**src/rtl/shift_pkg.sv**
```systemverilog
// Shared encodings for the serial shift datapaths (PISO transmitter and friends).
package shift_pkg;

  typedef enum logic [1:0] {
    ST_IDLE   = 2'd0,
    ST_SHIFT  = 2'd1,
    ST_PARITY = 2'd2
  } state_e;

endpackage

```
**src/rtl/piso_serial_transmitter.sv**
```systemverilog
// Parallel-in/serial-out transmitter. Takes a WIDTH-bit word on a valid/ready
// handshake and sends it one bit per clk, framed by serial_valid, frame_start
// and serial_last. Words presented during the final bit cycle stream out with
// no gap. Define PIPO_TX_PARITY_EN to append an even-parity bit to each frame.
module piso_serial_transmitter
  import shift_pkg::*;
#(
  parameter int WIDTH     = 8,
  parameter bit MSB_FIRST = 1'b1
) (
  input  logic             clk,
  input  logic             rst,
  input  logic             load_valid,
  output logic             load_ready,
  input  logic [WIDTH-1:0] load_data,
  output logic             serial_out,
  output logic             serial_valid,
  output logic             frame_start,
  output logic             serial_last,
  output logic             busy
);

  localparam int             CW       = $clog2(WIDTH + 1);
  localparam logic [CW-1:0]  CNT_LAST = CW'(WIDTH - 1);

  state_e           state, state_n;
  logic [CW-1:0]    cnt, cnt_n;
  logic [WIDTH-1:0] sreg, sreg_n;
  logic             out_n, valid_n, start_n, last_n;
  logic             accept;
`ifdef PIPO_TX_PARITY_EN
  logic             par_q, par_n;
`endif

  // Bit that goes on the wire first from a given register image.
  function automatic logic first_bit(input logic [WIDTH-1:0] v);
    return MSB_FIRST ? v[WIDTH-1] : v[0];
  endfunction

  // Advance the register by one bit toward the output end, zero-filling.
  function automatic logic [WIDTH-1:0] shift_once(input logic [WIDTH-1:0] v);
    return MSB_FIRST ? {v[WIDTH-2:0], 1'b0} : {1'b0, v[WIDTH-1:1]};
  endfunction

  assign busy   = (state != ST_IDLE);
  assign accept = load_valid && load_ready;

  // Ready when idle or while the final bit of the current frame is on the wire.
  always_comb begin
    load_ready = 1'b0;
    case (state)
      ST_IDLE:   load_ready = 1'b1;
`ifdef PIPO_TX_PARITY_EN
      ST_SHIFT:  load_ready = 1'b0;
      ST_PARITY: load_ready = 1'b1;
`else
      ST_SHIFT:  load_ready = (cnt == CNT_LAST);
`endif
      default:   load_ready = 1'b0;
    endcase
  end

  // Next state plus next values of the registered serial outputs.
  always_comb begin
    state_n = state;
    cnt_n   = cnt;
    sreg_n  = sreg;
    out_n   = 1'b0;
    valid_n = 1'b0;
    start_n = 1'b0;
    last_n  = 1'b0;
`ifdef PIPO_TX_PARITY_EN
    par_n   = par_q;
`endif
    case (state)
      ST_SHIFT: begin
        sreg_n = shift_once(sreg);
        if (cnt != CNT_LAST) begin
          cnt_n   = cnt + 1'b1;
          out_n   = first_bit(sreg_n);
          valid_n = 1'b1;
`ifndef PIPO_TX_PARITY_EN
          last_n  = (cnt_n == CNT_LAST);
`endif
        end else begin
          cnt_n = '0;
`ifdef PIPO_TX_PARITY_EN
          state_n = ST_PARITY;
          out_n   = par_q;
          valid_n = 1'b1;
          last_n  = 1'b1;
`else
          state_n = ST_IDLE;
`endif
        end
      end
      ST_PARITY: state_n = ST_IDLE;
      default:   state_n = ST_IDLE;
    endcase
    // Acceptance only happens on frame boundaries, so it overrides the above.
    if (accept) begin
      state_n = ST_SHIFT;
      cnt_n   = '0;
      sreg_n  = load_data;
      out_n   = first_bit(load_data);
      valid_n = 1'b1;
      start_n = 1'b1;
      last_n  = 1'b0;
`ifdef PIPO_TX_PARITY_EN
      par_n   = ^load_data;
`endif
    end
  end

  // State, datapath and output registers; reset aborts any frame in flight.
  always_ff @(posedge clk or negedge rst) begin
    if (!rst) begin
      state        <= ST_IDLE;
      cnt          <= '0;
      sreg         <= '0;
      serial_out   <= 1'b0;
      serial_valid <= 1'b0;
      frame_start  <= 1'b0;
      serial_last  <= 1'b0;
    end else begin
      state        <= state_n;
      cnt          <= cnt_n;
      sreg         <= sreg_n;
      serial_out   <= out_n;
      serial_valid <= valid_n;
      frame_start  <= start_n;
      serial_last  <= last_n;
    end
  end

`ifdef PIPO_TX_PARITY_EN
  // Parity of the word captured at acceptance.
  always_ff @(posedge clk or negedge rst) begin
    if (!rst) par_q <= 1'b0;
    else      par_q <= par_n;
  end
`endif

endmodule

```
**config.mk**
```make
export PLATFORM = asap7
export DESIGN_NAME = piso_serial_transmitter
export DESIGN_NICKNAME = d
export VERILOG_FILES = /design/src/rtl/shift_pkg.sv /design/src/rtl/piso_serial_transmitter.sv
export SDC_FILE = /design/constraint.sdc
export NUM_CORES = 1
export LEC_CHECK = 0
export BUFFER_PORTS_ARGS = -buffer_cell BUFx2_ASAP7_75t_R
export CAP_MARGIN = 5
export CORE_MARGIN = 1
export CORE_UTILIZATION = 55
export CORNER = TC
export CTS_CLUSTER_DIAMETER = 15
export DETAILED_ROUTE_END_ITERATION = 12
export PLACE_DENSITY_LB_ADDON = 0.12
export SYNTH_ARGS = -nofsm -noshare
export SYNTH_HDL_FRONTEND = slang
export SYNTH_SLANG_ARGS = --single-unit
```
**constraint.sdc**
```tcl
# times in ps, capacitances in fF
create_clock -name clk -period 380 [get_ports clk]
set_input_delay 38 -clock clk [delete_from_list [all_inputs] [get_ports clk]]
set_output_delay 38 -clock clk [all_outputs]
set_load 10 [all_outputs]
```
==> run metrics, run 1 <==
critical path startpoint category flip-flop; Worst EP required 342 ps; Leakage Power 8.84 nW; post-CTS setup buffer count 0; Placeable Area 19.4 um^2; clock transition at the registers of the reported paths 28 ps; Hold Path Class in -> async; Post-DP HPWL 137 um; Syn. warnings 1; die area 42.7 um^2; ANT nets after route 0; fill count 101; I/O Buffers 16; VDD IR max 0.00454 V; # diodes 0; total gr overflow 0; Synth-to-Final Area Change 27.4%; register area 6.07 um^2; gpl congestion 0.505; Final #Nets 118; Slew Viols, Final 0; number of vias per cell 5.44; drc violations 0; M4 wire len 25 um; setup TNS 0 ps; final worst-path cycle share 71.8%; #FFs+latches synth 16; clk buf depth 2; crit path kind reg -> out; TritonRoute pass-1 iters 4; cts repair resizes 0; M3 wire len 78 um; # Max-Cap Violations 0; CP max FO 8; post-synthesis sequential area ratio 53.6%; Pwr Density 15,500 mW/mm^2; CTS tree built; status finished clean; most frequent cells in the layout BUFx2, INVx1, DFFASRHQNx1, TIEHIx1; Setup-failing EPs final 0; RSZ-0062 raised after global routing false; Global Route Usage Sum 6.03%; final wirelength 182 um; PnR Total Power 0.224 mW; chip height 6.54 um; Multi-input gate area 4.29 um^2; vias post-DR 751; DR iter-0 viols 19; Hold Vio Cnt, Final 0; Skew-Pair Late Insertion Delay 43 ps; post-synthesis cell count 71; largest net degree at the start of global routing 17; commonest non-fill, non-tap cell in the layout BUFx2; synthesized area per cell 0.159 um^2; worst clock skew 2.82 ps; count of cell types in the netlist 20; TritonCTS Buffers 3; first-pass GRT wire length 323 um; H-tree depth 1; I/O pin count 17; worst slew pin tran 78.5 ps; CP Data Arrival Time 235 ps; clock root buffer BUFx2; width of the die 6.54 um; Rel. slew slack 75.5%; Setup crit end kind output pin; FP Rows 16; mapped cell area 11.3 um^2; DR WL/cell 1.32 um; number of global-route vias before repair 731; min cycle time layout 273 ps; Clock Sinks 16; highest metal used M5; Initial Utilization 58.4%; M2 wire length 66 um; share of layout cells above drive strength 1 36.8%; fmax 3660 MHz
-- metal layers --
metal  GRT usage [%]  vias up
M6                 0        0
M7                 0        -
M5              3.28        0
M4              2.10       14
M3              10.6       61
M1                 -      296
M2              13.9      380
-- cells in the mapped netlist --
master	count	area, um^2
DFFASRHQNx1	16	6.07
NOR2x2	2	0.292
OA211x2	1	0.117
BUFx4f	1	0.117
AND3x1	3	0.262
AO221x2	6	0.962
XOR2x2	1	0.160
AND4x1	1	0.102
INVx1	17	0.744
TIEHIx1	1	0.0437
AO32x1	1	0.117
INVx2	1	0.0583
XNOR2x2	1	0.160
AND2x2	4	0.350
AO21x1	4	0.350
NAND2x1	2	0.175
AO22x1	6	0.787
AO31x2	1	0.233
OR4x1	1	0.102
AND4x2	1	0.117
-- power breakdown --
group / leakage, nW / internal (mW) / total (mW) / switching [mW]
logic: 5.79 / 0.0451 / 0.108 / 0.0630
registers: 2.61 / 0.0693 / 0.0833 / 0.0140
clock network: 0.443 / 0.0169 / 0.0323 / 0.0154
total: 8.84 / 0.131 / 0.224 / 0.0924
-- cell type report --
type,instances,area share (%)
well taps,32,6.47
tie cells,16,4.85
multi-input cells,35,29.7
flip-flops and latches,16,42.1
clock buffers,4,2.73
inverters,18,5.56
repair buffers,17,8.59
-- metrics by stage --
| stage | util (%) | hold WS [ps] | std cells | setup WS [ps] | cell area (um^2) |
|---|---|---|---|---|---|
| 6_report | 74.5 | 9.36 | 138 | 107 | 14.4 |
| 5_1_grt | 74.5 | 9.22 | 138 | 99.0 | 14.4 |
| 4_1_cts | 74.5 | 10.6 | 138 | 106 | 14.4 |
| 3_5_place_dp | 72.1 | 47.8 | 133 | 159 | 14.0 |
| 3_3_place_gp | 72.1 | 47.6 | 133 | 162 | 14.0 |
| 2_1_floorplan | - | 16.8 | 86 | 169 | 12.0 |
-- logic make-up (layout without fill, tap and decap cells) --
group           count (synthesis)  count (layout)  share of synthesized area, %
compound gates                 19              19                          22.7
xor+xnor                        2               2                          2.84
buf+inv                        19              39                          8.12
simple gates                   14              14                          12.4
flops                          16              16                          53.6
other cells                     1              16                         0.387
-- timing repair --
item                                    CTS  global route
endpoints found under the setup margin    0             0
endpoints found under the hold margin    16             0
hold buffers                              1             0
-- sequential cells by signal (all words and copies together) (netlist names) --
register	flops
state	1
serial_last	1
serial_valid	1
serial_out	1
sreg	7
cnt	4
frame_start	1
-- worst max-delay path: stages (launching register included) --
cell and delay, ps:
DFFASRHQNx1 93, AO31x2 54, BUFx2 43
-- worst paths after layout --
kind / slack (ps) / cells past startpoint / start / endpoint
min in group clk: 14 / 2 / load_data[0] / sreg[0]
max in group asynchronous: 349 / 2 / rst / cnt[3]
worst min register to register: 67 / 2 / sreg[0] / sreg[0]
worst min-delay path: 9 / 2 / rst / cnt[0]
worst max-delay path: 107 / 2 / state[0] / load_ready
worst max register to register: 154 / 4 / cnt[0] / sreg[3]
Note: power is estimated with default switching activity, not from simulation.
==> inputs of run 2 (changes only) <==
CORE_UTILIZATION = 53   (was 55)
clock period = 260 ps   (was 380 ps; I/O delays follow)
==> run 2 against run 1 <==
Non-clock buffer count up 7. First-iteration DRC count up 120%. Sequential power up 40%. Utilization up 1.1 points. Worst hold slack worse by 2.1 ps. Sequential share of layout area down 1.6 points. Power up 52%. Via count up 12%. Global-route usage up 0.30 points. Sequential cell count unchanged. Largest cell class unchanged.
==> run metrics, run 2 (same netlist as run 1, synthesis figures left out) <==
status finished clean (unchanged); internal power 0.201 mW (was 0.131 mW); Clock Sinks 16 (unchanged); switching share of power 40.8% (was 41.3%); Hold Path Class in -> reg (was in -> async); # diodes 0 (unchanged); clock root buffer BUFx2 (unchanged); Final #Nets 125 (was 118); DR iter-0 viols 41 (was 19); clock transition at the registers of the reported paths 28 ps (about the same); CP Data Arrival Time 222 ps (was 235 ps); most frequent cells in the layout BUFx2, INVx1, DFFASRHQNx1, TIEHIx1 (unchanged); placed cell area 14.0 um^2 (unchanged); Multi-input gate area 4.29 um^2 (unchanged); critical path startpoint category flip-flop (unchanged); final wirelength 202 um (was 182 um); fill count 97 (was 101); commonest non-fill, non-tap cell in the layout BUFx2 (unchanged); Gate power share 51.7% (was 48.3%); Hold Vio Cnt, Final 0 (unchanged); H-tree depth 1 (unchanged); clk buf depth 2 (unchanged); Leakage Power 9.54 nW (was 8.84 nW); number of global-route vias before repair 774 (was 731); number of flip-flops in the largest register 7 (unchanged); CP Cell Sequence INVx1 > AO31x2 > BUFx3 (was AO31x2 > BUFx2); gpl congestion 0.483 (was 0.505); Initial Utilization 57.1% (was 58.4%); Most flops, register sreg (unchanged); FP Rows 16 (unchanged); final non-filler cell area 15.0 um^2 (was 14.4 um^2); chip height 6.62 um (was 6.54 um); die area 43.8 um^2 (was 42.7 um^2); width of the die 6.62 um (was 6.54 um); final worst-path cycle share 95.4%; vias post-DR 840 (was 751); drc violations 0 (unchanged); Rel. slew slack 81.0% (was 75.5%); Net Sw Power 0.139 mW (was 0.0924 mW); setup TNS 0 ps (unchanged); Global Route Usage Sum 6.33% (was 6.03%); I/O pin count 17 (unchanged); max incr delay on CP 73 ps (was 93 ps); first-pass GRT wire length 335 um (was 323 um); I/O Buffers 16 (unchanged); Setup-failing EPs final 0 (unchanged); fmax 4030 MHz; cell family with most CP delay flip-flops (unchanged); VDD IR max 0.00876 V (was 0.00454 V); M3 wire len 98 um (was 78 um); worst clock skew 3.01 ps (was 2.82 ps); Slew Viols, Final 0 (unchanged); share of layout cells above drive strength 1 40.7% (was 36.8%); RSZ-0062 raised after global routing false (unchanged); Placeable Area 19.8 um^2 (was 19.4 um^2); ANT nets after route 0 (unchanged); CTS tree built (unchanged); TritonCTS Buffers 3 (unchanged); Worst EP required 234 ps (was 342 ps); WP buf/inv 2 (was 1); DR WL/cell 1.39 um (was 1.32 um); TritonRoute pass-1 iters 4 (unchanged); total gr overflow 0 (unchanged); # Max-Cap Violations 0 (unchanged); M2 wire length 69 um (was 66 um); min cycle time layout 248 ps; Sequential Power Share 34.4% (was 37.3%); M4 wire len 25 um (unchanged); Synth-to-Final Area Change 32.5% (was 27.4%); largest net degree at the start of global routing 15 (was 17); register area 6.07 um^2 (unchanged); Skew-Pair Late Insertion Delay 43 ps (about the same); CP max FO 7 (was 8); Post-DP HPWL 146 um (was 137 um); largest registers sreg: 7 flops, cnt: 4 flops (unchanged); Pwr Density 22,600 mW/mm^2 (was 15,500 mW/mm^2); Setup crit end kind output pin (unchanged); worst slew pin tran 60.8 ps (was 78.5 ps); Crit-path slowest cell DFFASRHQNx1 (unchanged); crit path kind reg -> out (unchanged); clock network power share 13.9% (was 14.4%); number of vias per cell 5.79 (was 5.44)
## run 2: path summary, 6_finish.rpt
check,startpoint,end,slack (ps),cells after the start
max reg2reg,cnt[2],sreg[2],43,4
max,cnt[2],load_ready,12,3
min in group asynchronous,rst,sreg[5],16,4
max in group asynchronous,rst,serial_out,186,5
min reg2reg,sreg[6],serial_out,66,2
min,load_valid,frame_start,7,2
## run 2: power groups by stage
stage	Clock, mW	Sequential (mW)	Combinational [mW]
2_1_floorplan	0	0.119	0.138
3_3_place_gp	0	0.123	0.157
3_5_place_dp	0	0.124	0.158
4_1_cts	0.0476	0.119	0.165
5_1_grt	0.0499	0.118	0.183
6_report	0.0472	0.117	0.175
## run 2: routing by layer
layer / vias to the layer above / part of all wire (%) / global-route usage (%)
M7: - / 0 / 0
M6: 0 / 0 / 0
M5: 0 / 4.0 / 3.21
M4: 12 / 12 / 2.45
M3: 66 / 49 / 12.1
M2: 452 / 34 / 13.5
M1: 310 / - / -
## run 2: through the flow
step | utilization (%) | instances | hold WS (ps) | total power [mW] | worst slack [ps]
6_report | 75.6 | 145 | 7.23 | 0.339 | 12.0
5_1_grt | 75.6 | 145 | 5.79 | 0.350 | 5.50
4_1_cts | 74.3 | 142 | 2.00 | 0.332 | 3.39
3_5_place_dp | 70.4 | 133 | 36.0 | 0.282 | 41.8
3_3_place_gp | 70.4 | 133 | 35.6 | 0.280 | 45.8
2_1_floorplan | - | 86 | 4.84 | 0.257 | 48.8
## run 2: worst register-to-register path, stage by stage, from the launching register on
cell         delay [ps]
DFFASRHQNx1          73
INVx1                28
AND4x2               53
NOR2x2               21
AO221x2              37
## run 2: cell type report
type,instances,area share (%)
inverter,18,5.35
sequential,16,40.5
multi-input combinational,35,28.6
clock buffer,4,2.63
tap,32,6.23
tie,16,4.67
timing repair buffer,24,12.1
## run 2: repair_timing
action	4_1_cts	5_1_grt
hold endpoints to repair	16	1
cloned	0	0
hold buffers	4	1
resized for setup	0	1
setup buffers	1	2
endpoints found under the setup margin	1	1
==> inputs of run 3 (changes only) <==
CORE_MARGIN = unset   (was 1)
MAX_ROUTING_LAYER = M5   (was unset)
==> run 3 against run 2 <==
Clock power barely moved. Via count rose by 3.0%. Combinational power barely moved. Final area did not move. Clock skew rose by 0.19 ps. Power rose by 0.23%. Setup slack barely moved. Count of clock-buffer cells in the layout did not move. Critical path depth did not move. Routed wire length rose by 2.5%. Register-to-register slack barely moved.
==> run metrics, run 3 (same netlist as run 1, synthesis figures left out) <==
VDD IR max 0.00880 V (was 0.00876 V); Hold Crit Start load_valid (unchanged); Placeable Area 19.8 um^2 (unchanged); Gate power share 51.8% (was 51.7%); gpl congestion 0.502 (was 0.483); final worst-path cycle share 95.4% (about the same); CTS tree built (unchanged); final wirelength 207 um (was 202 um); clock root buffer BUFx2 (unchanged); DR iter-0 viols 29 (was 41); Worst EP required 234 ps (about the same); internal power 0.201 mW (about the same); # diodes 0 (unchanged); Critical R2R Launch cnt[2] (unchanged); chip height 6.62 um (unchanged); TritonRoute pass-1 iters 2 (was 4); PnR Total Power 0.340 mW (was 0.339 mW); number of vias per cell 5.97 (was 5.79); Skew-Pair Late Insertion Delay 44 ps (was 43 ps); Final #Nets 125 (unchanged); largest net degree at the start of global routing 15 (unchanged); Net Sw Power 0.139 mW (about the same); M4 global-route usage 2.16% (was 2.45%); hold path endpoint frame_start (unchanged); Hold Path Class in -> reg (unchanged); GRT Max-Usage Layer M2 (unchanged); reg2reg end sreg[2] (unchanged); Slew Viols, Final 0 (unchanged); Synth-to-Final Area Change 32.5% (unchanged); Setup-failing EPs final 0 (unchanged); CP Data Arrival Time 222 ps (about the same); Global Route Usage Sum 8.23% (was 6.33%); clock transition at the registers of the reported paths 28 ps (about the same); FF-to-FF setup slack 42 ps (was 43 ps); FP Rows 16 (unchanged); M3 Usage GRT 12.1% (about the same); final non-filler cell area 15.0 um^2 (unchanged); width of the die 6.62 um (unchanged); Clock Sinks 16 (unchanged); Rel. slew slack 81.0% (about the same); RSZ-0062 raised after global routing false (unchanged); ANT nets after route 0 (unchanged); Sequential Power Share 34.3% (was 34.4%); largest registers sreg: 7 flops, cnt: 4 flops (unchanged); Leakage Power 9.54 nW (unchanged); H-tree depth 1 (unchanged); clock network power share 13.9% (about the same); DR WL/cell 1.43 um (was 1.39 um); I/O pin count 17 (unchanged); die area 43.8 um^2 (unchanged); first-pass GRT wire length 335 um (unchanged); Post-DP HPWL 146 um (about the same); # Max-Cap Violations 0 (unchanged); M2 usage 13.7% (was 13.5%); worst slew pin tran 60.8 ps (about the same); number of global-route vias before repair 768 (was 774); placed cell area 14.0 um^2 (unchanged); status finished clean (unchanged); commonest non-fill, non-tap cell in the layout BUFx2 (unchanged); TritonCTS Buffers 3 (unchanged); critical path startpoint category flip-flop (unchanged); CP max FO 7 (unchanged); fmax 4030 MHz (about the same); min cycle time layout 248 ps (about the same); I/O Buffers 16 (unchanged); share of layout cells above drive strength 1 40.7% (unchanged); Reg2Reg Depth 4 (unchanged); switching share of power 41.0% (was 40.8%); Initial Utilization 57.1% (unchanged); worst clock skew 3.20 ps (was 3.01 ps); Setup crit end kind output pin (unchanged); Most flops, register sreg (unchanged); WHS Path Cells 2 (unchanged); drc violations 0 (unchanged); number of flip-flops in the largest register 7 (unchanged); crit path kind reg -> out (unchanged); setup TNS 0 ps (unchanged); total gr overflow 0 (unchanged); Pwr Density 22,700 mW/mm^2 (was 22,600 mW/mm^2); most frequent cells in the layout BUFx2, INVx1, DFFASRHQNx1, TIEHIx1 (unchanged); clk buf depth 2 (unchanged); vias post-DR 865 (was 840); Hold Vio Cnt, Final 0 (unchanged)
run 3: cell counts in the layout (fill, tap and decap cells not counted):
Identical to the previous run, type by type.
run 3: timing repair:
action,4_1_cts,5_1_grt
hold endpoints to repair,16,1
hold buffers,4,1
endpoints found under the setup margin,1,1
gates resized for setup,0,1
setup buffers,1,2
run 3: worst max-delay path, cell delays in order, from the launching register on:
cell         delay [ps]
DFFASRHQNx1          73
INVx1                28
AO31x2               39
BUFx3                36
run 3: worst max path at each step:
| stage | slack [ps] | start | end | cells past startpoint |
|---|---|---|---|---|
| 4_1_cts | 3 | cnt[0] | load_ready | 3 |
| 2_1_floorplan | 49 | cnt[0] | serial_out | 4 |
| 3_5_place_dp | 42 | cnt[0] | sreg[2] | 4 |
| 5_1_grt | 5 | cnt[2] | load_ready | 3 |
| 6_report | 12 | cnt[2] | load_ready | 3 |
| 3_3_place_gp | 46 | cnt[0] | sreg[2] | 4 |
run 3: layer usage:
metal / part of all wire, % / wire [um]
M7: 0 / 0
M6: 0 / 0
M5: 3.4 / 7
M4: 13 / 27
M3: 48 / 99
M2: 35 / 72
run 3: cell type report:
type / instances / area, um^2
flip-flops and latches: 16 / 6.07
fillers: 97 / 4.84
multi-input cells: 35 / 4.29
repair buffers: 24 / 1.81
well taps: 32 / 0.933
inverters: 18 / 0.802
tie cells: 16 / 0.700
clock buffers: 4 / 0.394
run 3: stage by stage:
stage                     util [%]  cells  worst slack, ps  hold slack (ps)
after floorplan                  -     86             48.8             4.84
after global placement        70.4    133             45.7             35.7
after detailed placement      70.4    133             41.8             36.1
after CTS                     74.3    142             3.33             1.99
after global routing          75.6    145             5.49             5.79
final                         75.6    145             12.0             7.16
run 3: power by group through the flow:
stage	clock (mW)	sequential, mW	combinational, mW
final	0.0473	0.117	0.176
after global routing	0.0499	0.118	0.183
after CTS	0.0476	0.119	0.165
after detailed placement	0	0.124	0.158
after global placement	0	0.123	0.157
after floorplan	0	0.119	0.138
